$ cat config.mk
export PLATFORM = asap7
export DESIGN_NAME = fwd_select
export DESIGN_NICKNAME = d
export VERILOG_FILES = /design/src/rtl/fwd_select.sv
export SDC_FILE = /design/constraint.sdc
export NUM_CORES = 1
export LEC_CHECK = 0
export BUFFER_PORTS_ARGS = -buffer_cell BUFx2_ASAP7_75t_R
export CORE_MARGIN = 1
export CORE_UTILIZATION = 48
export CORNER = TC
export CTS_BUF_LIST = BUFx8_ASAP7_75t_R BUFx16f_ASAP7_75t_R
export DETAILED_ROUTE_END_ITERATION = 16
export GPL_ROUTABILITY_DRIVEN = 0
export PLACE_DENSITY = 0.72
export SYNTH_ARGS = -nofsm -noshare
export SYNTH_HDL_FRONTEND = slang
export SYNTH_SLANG_ARGS = --single-unit
$ cat constraint.sdc
# times in ps, capacitances in fF
create_clock -name clk_i -period 277 [get_ports clk_i]
set_clock_uncertainty 5 [all_clocks]
set_input_delay 0 -clock clk_i [delete_from_list [all_inputs] [get_ports clk_i]]
set_output_delay 0 -clock clk_i [all_outputs]
set_load 2 [all_outputs]
$ cat src/rtl/fwd_select.sv
// Operand forwarding selector.
// Keeps a short history of recent producer results and picks the youngest
// matching value for an operand request. If nothing matches, the register-file
// value is used. The selected operand and its source tag are registered.
module fwd_select #(
    parameter int WIDTH = 32,
    parameter int AW    = 5,
    parameter int DEPTH = 3
) (
    input  logic             clk_i,
    input  logic             rst_i,
    input  logic             stall_i,
    input  logic             flush_i,
    input  logic             wr_valid_i,
    input  logic [AW-1:0]    wr_addr_i,
    input  logic [WIDTH-1:0] wr_data_i,
    input  logic             rd_valid_i,
    input  logic [AW-1:0]    rd_addr_i,
    input  logic [WIDTH-1:0] rd_data_i,
    output logic [WIDTH-1:0] data_o,
    output logic             valid_o,
    output logic             hit_o,
    output logic [3:0]       src_o
);

    // Entry 0 holds the youngest result.
    logic [DEPTH-1:0] hist_valid;
    logic [AW-1:0]    hist_addr [DEPTH];
    logic [WIDTH-1:0] hist_data [DEPTH];

    logic [WIDTH-1:0] sel_data;
    logic             sel_hit;
    logic [3:0]       sel_src;

    // Pick the youngest matching source. Scan oldest to youngest so that the
    // youngest match is the last assignment; the same-cycle write is checked
    // last of all. Register 0 is hardwired and never forwarded.
    always_comb begin
        sel_data = rd_data_i;
        sel_hit  = 1'b0;
        sel_src  = 4'd0;
        if (rd_addr_i != '0) begin
            for (int k = DEPTH - 1; k >= 0; k--) begin
                if (hist_valid[k] && (hist_addr[k] == rd_addr_i)) begin
                    sel_data = hist_data[k];
                    sel_hit  = 1'b1;
                    sel_src  = 4'(k + 2);
                end
            end
            if (wr_valid_i && (wr_addr_i == rd_addr_i)) begin
                sel_data = wr_data_i;
                sel_hit  = 1'b1;
                sel_src  = 4'd1;
            end
        end
    end

    // History shift buffer: reset and flush clear valids, stall holds,
    // otherwise shift in the current write (an invalid bubble if none).
    always_ff @(posedge clk_i) begin
        if (rst_i) begin
            hist_valid <= '0;
        end else if (flush_i) begin
            hist_valid <= '0;
        end else if (!stall_i) begin
            for (int k = DEPTH - 1; k > 0; k--) begin
                hist_valid[k] <= hist_valid[k-1];
                hist_addr[k]  <= hist_addr[k-1];
                hist_data[k]  <= hist_data[k-1];
            end
            hist_valid[0] <= wr_valid_i;
            hist_addr[0]  <= wr_addr_i;
            hist_data[0]  <= wr_data_i;
        end
    end

    // Output registers: cleared by reset, frozen by a stall. A flush only
    // affects history, so outputs still capture the pre-flush selection.
    always_ff @(posedge clk_i) begin
        if (rst_i) begin
            data_o  <= '0;
            valid_o <= 1'b0;
            hit_o   <= 1'b0;
            src_o   <= 4'd0;
        end else if (!stall_i || flush_i) begin
            data_o  <= sel_data;
            valid_o <= rd_valid_i;
            hit_o   <= sel_hit;
            src_o   <= sel_src;
        end
    end

endmodule

* Word-level counts from Yosys, hierarchy flattened
Memories as Yosys holds them, arrays and structs flattened.
Index checks and enable logic that the tools add are counted.
Widths: inputs -> output; s select.
** Storage, ports and cells
- Output and inout bits :: 38
- Flip-flop bits (word level) :: 41
- Bits in latches :: 0
- Memories :: 2
- ROM bits :: 0
- Word-level logic and storage cells :: 38
- RAM bits :: 111
** Cells by class
- Div/mod/pow operators :: 0
- Multipliers :: 0
- Muxes and demuxes :: 19
- Reduce and logical (&&, ||, !) cells :: 8
- Equality and inequality tests :: 4
- Bitwise operators :: 0
- Shifts and indexed selects :: 0
- $lt $le $gt $ge :: 0
- $add $sub $neg :: 0
** Memory list
- hist_data :: depth 3, bits a word 32, rd ports 3, clocked after memory_dff 0, wr ports 3, RTL line 29 : logic [WIDTH-1:0] hist_data [DEPTH];
- hist_addr :: depth 3, bits a word 5, rd ports 3, clocked after memory_dff 0, wr ports 3, RTL line 28 : logic [AW-1:0] hist_addr [DEPTH];
** Operators by type and width (number)
- $mux 32 :: 5
- $eq 5x5->1 :: 4
- $mux 4 :: 4
- $mux 1 :: 9
- $reduce_bool 5->1 :: 1
- $logic_and 1x1->1 :: 4
- $mux 3 :: 1
- $reduce_or 2->1 :: 1
- $logic_not 1->1 :: 1
- $logic_or 1x1->1 :: 1

* Longest topological paths before layout
Gate-level depths: netlist (run 1).
An unclocked memory read counts as a cell.
- Depth after elaboration :: 8
- Mapped depth :: 9

* Least setup slack after synthesis (run 1)
OpenSTA, ideal clock, no wires.
- Path kind :: reg-to-reg
- Start :: mem hist_addr[2][3], in the netlist hist_addr[0][13]
- End :: reg src_o[2]
- Arrival time :: 274.4 ps
- Clock period less this slack :: 300.5 ps
- Stages on the path, launching flop included :: 8
- Path buffers :: 2
- Slack :: -23.5 ps
- Cells stage by stage :: DFFHQNx1 -> XNOR2x2 -> OR4x1 -> OR3x1 -> BUFx6f -> BUFx6f -> OR5x1 -> AOI21x1
** RTL lines
- start: declaration :: RTL line 28
- end signal: assignment :: RTL line 89 : src_o <= sel_src;
- end: declaration :: RTL line 23 : output logic [3:0] src_o

==> results.toml, run 1 <==
[grt]
grt_pass1_vias = 9568
grt_max_degree = 77
grt_pass1_wl_microns = 4510
grt_util_all_layers_pct = 11.3
gr-total-overflow = 0

[timing]
hold_viol = 0
timing.final.ws_setup_ps = -32.7
worst_slew_pin_slew_ps = 129
finalSetupViolations = 34
relSlewSlack_pct = 59.7
min_period_ps = 310
drv_slew = 0
finalSetupTns_ps = -931
finalCritPeriodShare_pct = 112
rsz0062_at_grt = "true"
fmax_mhz = 3230
timing.hold.ws_ps = 1.71

[cts]
clk_path_buf_depth = 2
ctsHtreeMaxLevel = 4
cts.root.buffer_cell = "BUFx8"
cts_buffers = 17
cts_tree = "done"
clkSinkCount = 151
clk_pin_slew_ps = 13
clk_latency_ps = 78

[setup_path]
crit_start = "hist_addr[0][13]"
regToRegEndpoint = "data_o[15]"
crit_path_start_kind = "flip-flop"
rr_startpoint = "hist_addr[0][13]"
worstSetupPathType = "reg2reg"
required_ps = 335
cp-end-kind = "flip-flop"
cp.arrival_ps = 368
crit_end = "data_o[15]"
crit_fanout = 8
reg2reg_slack_ps = -33
r2r_cells = 9

[yosys]
yosysSeqAreaShare_pct = 37.7
ys_types = 28
synth_seq_cells = 151
yosysWarnings = 3
async_flop_share_pct = 0
synthCells = 886
syn-num-nets = 966
syn-cell-area_sq_um = 117
synth_area_per_cell_sq_um = 0.132
synth_top_flop_cell = "DFFHQNx1"

[layout]
multi_input_area_sq_um = 64.1
drive_gt1_share_pct = 47.4
regArea_sq_um = 44.0
layout.cells.non_filler = 1391
syn_to_final_growth_pct = 34.6
n_antenna_cell = 0
fin_nets = 1344
fill_cells = 1134
design_area_sq_um = 157

[drt]
drt-total-wl_microns = 2880
drt-m2-wl_microns = 966
wl_m4_microns = 267
dr.pass1.iters = 4
ant_nets = 0
drtIter0Drc = 155
wl_per_cell_microns = 2.07
num_vias = 9991
wl_m3_microns = 1540
route.detailed.drc = 0
viasPerCell = 7.18

[flow_run]
cap_violations = 0

[placed_design]
io_buffers = 116
dpl.hpwl_microns = 1670
placed_cell_area_sq_um = 128
dpl.cell_count = 1088
dp_slack_ps = -28.3

[floorplanning]
pin_count = 118
rows = 57
die_x_microns = 17.6
core_sq_um = 239
die_h_microns = 17.6
die_area_sq_um = 310
start_util_pct = 48.8

[outcome]
status = "finished with violations"
violations = "negative setup slack"

[pwr]
pwr_density_cell_nw_per_um2 = 13900
power_leakage_nw = 151
ir_drop_mv = 7.27

[worst_hold_path]
hold_class = "in2reg"
[Yosys cell counts (all sizes together), types with 2 or more instances]
cell / number / area, sq um
XNOR2: 10 / 1.65
OA21: 34 / 3.47
NOR2: 40 / 3.50
OAI21: 34 / 3.97
OA211: 38 / 4.43
AND4: 2 / 0.204
DFFHQN: 151 / 44.0
BUF: 85 / 6.90
AO21: 105 / 9.19
XOR2: 6 / 0.962
AND2: 3 / 0.262
AOI221: 32 / 6.53
OR3: 35 / 3.06
INV: 45 / 1.97
OR2: 35 / 3.06
AND3: 76 / 6.65
OR4: 4 / 0.408
NAND2: 39 / 3.41
AOI21: 107 / 12.5
[what timing repair did]
item | 4_1_cts | 5_1_grt
hold endpoints to repair | 77 | 33
resized for setup | 27 | 10
endpoints found under the setup margin | 35 | 35
hold buffers | 227 | 33
pin swaps | 34 | 20
setup buffers | 5 | 1
cloned | 5 | 0
[worst min path at each step]
stage | from | to | slack, ps | cells past startpoint
floorplan | wr_data_i[29] | hist_data[0][29] | 3 | 1
finish | rd_data_i[27] | data_o[27] | 2 | 6
detailed placement | wr_data_i[15] | hist_data[0][15] | 22 | 2
CTS | wr_data_i[10] | hist_data[0][10] | -12 | 5
global placement | wr_data_i[28] | hist_data[0][28] | 21 | 2
global route | rd_data_i[27] | data_o[27] | 1 | 6
[registers in the layout, indices dropped and copies added, names as in the netlist]
| signal | flops |
|---|---|
| src_o | 3 |
| hist_addr | 15 |
| hit_o | 1 |
| hist_valid | 3 |
| valid_o | 1 |
| hist_data | 96 |
| data_o | 32 |
[power by group]
part           switching, mW  leakage [nW]  internal [mW]
Combinational          0.180           104          0.242
Clock                  0.295          11.8          0.550
Sequential            0.0973          34.3          0.829
[critical path, cell delays in order, from the launching register on]
cell	delay, ps
DFFHQNx1	58
XNOR2x2	39
OR4x1	32
OR3x2	45
BUFx12f	27
BUFx12f	21
BUFx4f	20
NAND2x1	9
AO21x1	20
AOI221x1	14
[stage by stage]
stage | total power [mW] | utilization (%)
floorplan | 1.19 | -
global placement | 1.28 | 53.4
detailed placement | 1.28 | 53.4
CTS | 2.18 | 64.4
global route | 2.24 | 65.7
finish | 2.19 | 65.7
[layout make-up]
type	count	share of cell area (%)
timing repair buffer	444	23.0
inverter	45	1.26
tap	114	2.11
clock inverter	9	0.371
sequential	151	28.0
tie	1	0.0278
multi-input combinational	604	40.8
clock buffer	23	4.51
[cell families (layout without fill, tap and decap cells)]
| group | count (synthesis) | count (layout) | synth area share, % |
|---|---|---|---|
| and+or+nand+nor | 235 | 235 | 17.7 |
| AOI/OAI and AO/OA | 353 | 353 | 34.8 |
| buffers and inverters | 130 | 521 | 7.59 |
| other | 1 | 1 | 0.0374 |
| DFF | 151 | 151 | 37.7 |
| xor gates and xnor gates | 16 | 16 | 2.23 |
[layout by cell type (no fill, tap or decap)]
cell type    n
XOR2x2       6
INVx2        4
NAND2x1     36
AO211x2      1
NOR2x1      40
AOI221x1    32
TIELOx1      1
INVx1       45
INVx3        5
BUFx3       37
BUFx8        2
AND3x1      76
OR3x2        1
OAI21x1     34
AOI22x1      1
DFFHQNx1   151
XNOR2x1      3
AND4x1       1
AOI21x1    107
BUFx16f     21
BUFx4f       2
NAND2x2      3
OA211x2     38
XNOR2x2      7
OR4x1        4
BUFx12f      8
OR5x1        1
AOI211x1     1
OR3x1       34
BUFx2      376
OA21x2      34
AND2x2       3
BUFx10       1
OR2x2       35
BUFx6f      20
AO21x1     105
AND4x2       1
[metal layers]
layer / track usage, % / up-vias / part of all wire (%)
M5: 3.40 / 0 / 3.7
M3: 25.1 / 605 / 53
M4: 2.54 / 120 / 9.3
M1: - / 3873 / -
M2: 23.6 / 5393 / 34
M7: 0 / - / 0
M6: 0 / 0 / 0
No activity file was read; power rests on OpenSTA's default activity.
==> inputs of run 2 (changes only) <==
ABC_AREA = 1   (was default)
==> results.toml, run 2 <==
[setup_path]
required_ps = 334
rr_startpoint = "hist_addr[0][12]"
worstSetupPathType = "reg2reg"
crit_fanout = 8
crit_path_start_kind = "flip-flop"
cp-end-kind = "flip-flop"
crit_start = "hist_addr[0][12]"
cp.arrival_ps = 326

[floorplanning]
rows = 61
pin_count = 118
core_sq_um = 276
die_area_sq_um = 353
die_x_microns = 18.8
start_util_pct = 49.1
die_h_microns = 18.8

[yosys]
ys_top_cells_by_count = "INVx1 (159), DFFHQNx1 (151), AOI21x1 (130)"
synth_top_flop_cell = "DFFHQNx1"
synth_area_per_cell_sq_um = 0.125
synthCells = 1087
yosysTopAreaCell = "DFFHQNx1"
async_flop_share_pct = 0
syn-cell-area_sq_um = 135
syn-num-nets = 1167
yosysWarnings = 3
synth_top_area_share_pct = 32.5
synth_area_leaders = "DFFHQNx1 (33%), NOR3x1 (12%), AOI21x1 (11%)"
yosysSeqAreaShare_pct = 32.5
ys_types = 29
synth_seq_cells = 151
synth_most_common_cell = "INVx1"

[cts]
cts_tree = "done"
ctsHtreeMaxLevel = 4
cts.root.buffer_cell = "BUFx8"
clk_latency_ps = 78
clkSinkCount = 151
clk_pin_slew_ps = 14
cts_buffers = 17
clk_path_buf_depth = 2

[pwr]
seqPwrFrac_pct = 39.9
swShare_pct = 30.9
combPwrFrac_pct = 26.0
clock_power_share_pct = 34.1
p_total_mw = 2.25
p_switching_mw = 0.695
p_int_mw = 1.56
ir_drop_mv = 7.51
power_leakage_nw = 150
pwr_density_cell_nw_per_um2 = 12800

[layout]
top_regs = "hist_data x96, data_o x32, hist_addr x15"
syn_to_final_growth_pct = 29.6
final_common_cell = "BUFx2"
regMostFlops = "hist_data"
layout.cells.non_filler = 1611
fill_cells = 1356
largest_reg_flops = 96
layout_common_cells = "BUFx2 (406), INVx1 (158), DFFHQNx1 (151)"
fin_nets = 1557
drive_gt1_share_pct = 38.0
n_antenna_cell = 0

[drt]
drt-total-wl_microns = 2900
top_layer_used = "M5"
viasPerCell = 6.46
dr.pass1.iters = 4
drtIter0Drc = 163
wl_m4_microns = 194
drt-m2-wl_microns = 1120
route.detailed.drc = 0
ant_nets = 0
num_vias = 10400
wl_per_cell_microns = 1.80
wl_m3_microns = 1510

[grt]
gr-total-overflow = 0
grt_pass1_wl_microns = 4680
grt_pass1_vias = 10100
grt_util_all_layers_pct = 10.2
grt_max_degree = 129

[placed_design]
dp_slack_ps = -1.50
dpl.hpwl_microns = 1830
dpl.cell_count = 1288
io_buffers = 116

[flow_run]
cap_violations = 0

[timing]
min_period_ps = 269
relSlewSlack_pct = 39.5
rsz0062_at_grt = "false"
drv_slew = 0
finalCritPeriodShare_pct = 97.0
fmax_mhz = 3720
timing.final.ws_setup_ps = 8.25
finalSetupViolations = 0
worst_slew_pin_slew_ps = 193
hold_viol = 0

[worst_hold_path]
min_from = "wr_addr_i[4]"
hold_class = "in2reg"

[outcome]
status = "finished clean"
==> run 2: cell types whose count changed in the layout (fill, tap and decap cells not counted), moves of 33 or more <==
cell / before / now
INVx1: 45 / 158
NOR3x1: 0 / 99
OA211x2: 38 / 3
OR2x2: 35 / 0
NAND3x1: 0 / 33
NOR2x1: 40 / 111
NAND2x1: 36 / 95
AND3x1: 76 / 1
==> run 2: worst paths after layout <==
path                                         to  slack [ps]  cells past startpoint
worst max-delay path                 data_o[21]           8                      8
worst min-delay path            hist_addr[0][4]           3                      6
worst max register to register       data_o[21]           8                      8
worst min register to register       data_o[12]          61                      2
==> run 2: power groups by stage <==
stage / clock network [mW] / registers, mW / logic [mW]
floorplan: 0 / 0.909 / 0.400
finish: 0.769 / 0.898 / 0.585
global route: 0.795 / 0.903 / 0.614
detailed placement: 0 / 0.915 / 0.489
CTS: 0.771 / 0.899 / 0.572
global placement: 0 / 0.914 / 0.486
==> run 2: stage by stage <==
step           TNS (ps)  cell area, sq um  utilization, %  hold WS (ps)
6_report              0               176            63.7          3.40
4_1_cts               0               173            62.8         -11.3
2_1_floorplan     -28.3               136               -          4.08
5_1_grt               0               176            63.7          3.46
3_3_place_gp          0               147            53.2          23.9
3_5_place_dp      -6.79               147            53.2          24.1
==> run 2: timing repair <==
item                                   CTS  global route
setup endpoints to repair                0            33
endpoints found under the hold margin   75            25
setup buffers                            0             1
gates resized for setup                  0             9
hold buffers                           265            25
==> run 2: cells by family (layout without fill, tap and decap cells) <==
kind of cell,count (synthesis),in the layout,synth area share [%]
DFF,151,151,32.5
xor gates and xnor gates,18,18,2.13
other,1,1,0.0323
and+or+nand+nor,356,356,30.4
AOI/OAI and AO/OA,319,319,24.9
buffers and inverters,242,644,10.0
==> run 2: area by class of cell <==
| class | count | area, sq um | area share, % |
|---|---|---|---|
| tap | 122 | 3.56 | 2.03 |
| clock buffer | 18 | 5.63 | 3.20 |
| sequential | 151 | 44.0 | 25.1 |
| multi-input combinational | 693 | 78.0 | 44.4 |
| tie | 1 | 0.0437 | 0.0249 |
| timing repair buffer | 453 | 35.8 | 20.4 |
| clock inverter | 13 | 1.56 | 0.888 |
| inverter | 160 | 7.03 | 4.00 |
==> run 2: layer usage <==
layer / vias to the layer above / GRT usage, %
M7: - / 0
M1: 4272 / -
M5: 0 / 2.32
M2: 5608 / 22.8
M6: 0 / 0
M3: 450 / 22.3
M4: 79 / 2.00
==> run 2: worst max-delay path: stages (launching register included) <==
cell      delay (ps)
DFFHQNx1          57
XOR2x2            41
NAND3x1           16
INVx2             27
BUFx3             40
AOI21x1           19
NOR3x1            17
OAI21x1           13
AOI21x1           13
==> inputs of run 3 (changes only) <==
CORE_ASPECT_RATIO = 0.9   (was default)
RECOVER_POWER = 25   (was default)
==> results.toml, run 3 (same netlist as run 2, synthesis figures left out) <==
[timing]
fmax_mhz = 3730
min_period_ps = 268
finalSetupViolations = 0
worst_slew_pin_slew_ps = 173
timing.hold.ws_ps = 6.69
relSlewSlack_pct = 46.0
drv_slew = 0
finalCritPeriodShare_pct = 96.9
hold_viol = 0

[outcome]
status = "finished clean"

[floorplanning]
die_x_microns = 19.7
core_sq_um = 277
die_h_microns = 17.9
rows = 58
die_area_sq_um = 353
start_util_pct = 49.0
pin_count = 118

[setup_path]
crit_start = "hist_addr[0][2]"
path_cells = "XNOR2x2 > NOR2x2 > NAND3x2 > BUFx10 > AND2x2 > OA21x2 > OA21x2"
reg2reg_slack_ps = 9
crit_family = "simple AND/OR/NAND/NOR gates"
cp.arrival_ps = 327
required_ps = 336
path_buf_inv = 1
crit_slowest_cell = "DFFHQNx1"
crit_path_start_kind = "flip-flop"
r2r_cells = 7
rr_startpoint = "hist_addr[0][2]"
path_common_cell = "OA21x2"
crit_fanout = 19
cp-end-kind = "flip-flop"
max_stage_delay_ps = 56
regToRegEndpoint = "src_o[0]"
worstSetupPathType = "reg2reg"

[drt]
ant_nets = 0
wl_m4_microns = 251
viasPerCell = 6.47
drt-m2-wl_microns = 1150
route.detailed.drc = 0
drt-total-wl_microns = 2890
num_vias = 10400
wl_m3_microns = 1430
drtIter0Drc = 229
wl_per_cell_microns = 1.80
dr.pass1.iters = 4

[layout]
largest_reg_flops = 96
regMostFlops = "hist_data"
top_regs = "hist_data x96, data_o x32, hist_addr x15"
n_antenna_cell = 0
layout_common_cells = "BUFx2 (407), INVx1 (158), DFFHQNx1 (151)"
drive_gt1_share_pct = 38.2
final_common_cell = "BUFx2"
fin_nets = 1563
syn_to_final_growth_pct = 29.9
layout.cells.non_filler = 1612

[grt]
grt_max_degree = 151
grt_pass1_vias = 9873
grt_util_all_layers_pct = 10.1
gr-total-overflow = 0
grt_pass1_wl_microns = 4640

[cts]
cts.root.buffer_cell = "BUFx8"
clk_pin_slew_ps = 14
clk_path_buf_depth = 2
ctsHtreeMaxLevel = 4
cts_tree = "done"
clkSinkCount = 151
cts_buffers = 17
clk_latency_ps = 78

[placed_design]
io_buffers = 116
dpl.hpwl_microns = 1860
dpl.cell_count = 1285

[pwr]
power_leakage_nw = 152
ir_drop_mv = 6.33
pwr_density_cell_nw_per_um2 = 12900
p_total_mw = 2.27

[flow_run]
cap_violations = 0

[worst_hold_path]
hold_class = "in2reg"
hold-path-cell-count = 8
min_from = "wr_data_i[1]"
min_to = "data_o[1]"
==> run 3: cell types whose count changed in the layout (fill, tap and decap cells not counted), sizes merged <==
cell | before | now
BUF | 471 | 478
CKINVDC | 2 | 0
INV | 171 | 173
==> run 3: how the worst max path moves through the flow <==
stage | endpoint | cells after the start
5_1_grt | data_o[21] | 8
6_report | src_o[0] | 7
2_1_floorplan | data_o[10] | 9
3_3_place_gp | data_o[20] | 9
4_1_cts | data_o[20] | 9
3_5_place_dp | src_o[0] | 7
==> run 3: layer usage <==
| layer | up-vias | share of wire, % | track usage, % |
|---|---|---|---|
| M6 | 0 | 0 | 0 |
| M3 | 476 | 49 | 20.6 |
| M2 | 5605 | 40 | 23.8 |
| M7 | - | 0 | 0 |
| M5 | 0 | 2.2 | 2.08 |
| M1 | 4285 | - | - |
| M4 | 70 | 8.7 | 2.41 |
==> run 3: power breakdown <==
part,internal (mW),switching [mW]
Clock,0.466,0.313
Combinational,0.290,0.302
Sequential,0.819,0.0791
==> run 3: final cells by class <==
type	count	area, sq um
fillers	1352	101
multi-input cells	693	77.9
flip-flops and latches	151	44.0
repair buffers	459	36.6
inverters	160	7.03
clock buffers	19	5.80
well taps	116	3.38
clock inverters	13	1.15
tie cells	1	0.0437
==> run 3: repair_timing <==
action,4_1_cts,5_1_grt
setup endpoints to repair,0,34
setup buffers,0,4
endpoints found under the hold margin,75,27
gates resized for setup,0,5
hold buffers,264,27
==> run 3: worst min-delay path: stages <==
cell and delay, ps:
BUFx2 15, BUFx2 17, BUFx2 17, BUFx2 18, INVx1 9, AOI21x1 10
OAI21x1 8, AOI21x1 8
==> run 3: metrics by stage <==
stage	setup TNS (ps)	instance area, sq um	setup WS (ps)	utilization, %
floorplan	-28.3	136	-1.32	-
global route	-0.178	176	-0.178	63.6
finish	0	176	8.69	63.6
global placement	0	147	6.48	53.2
detailed placement	0	147	2.62	53.2
CTS	0	173	0.0125	62.7
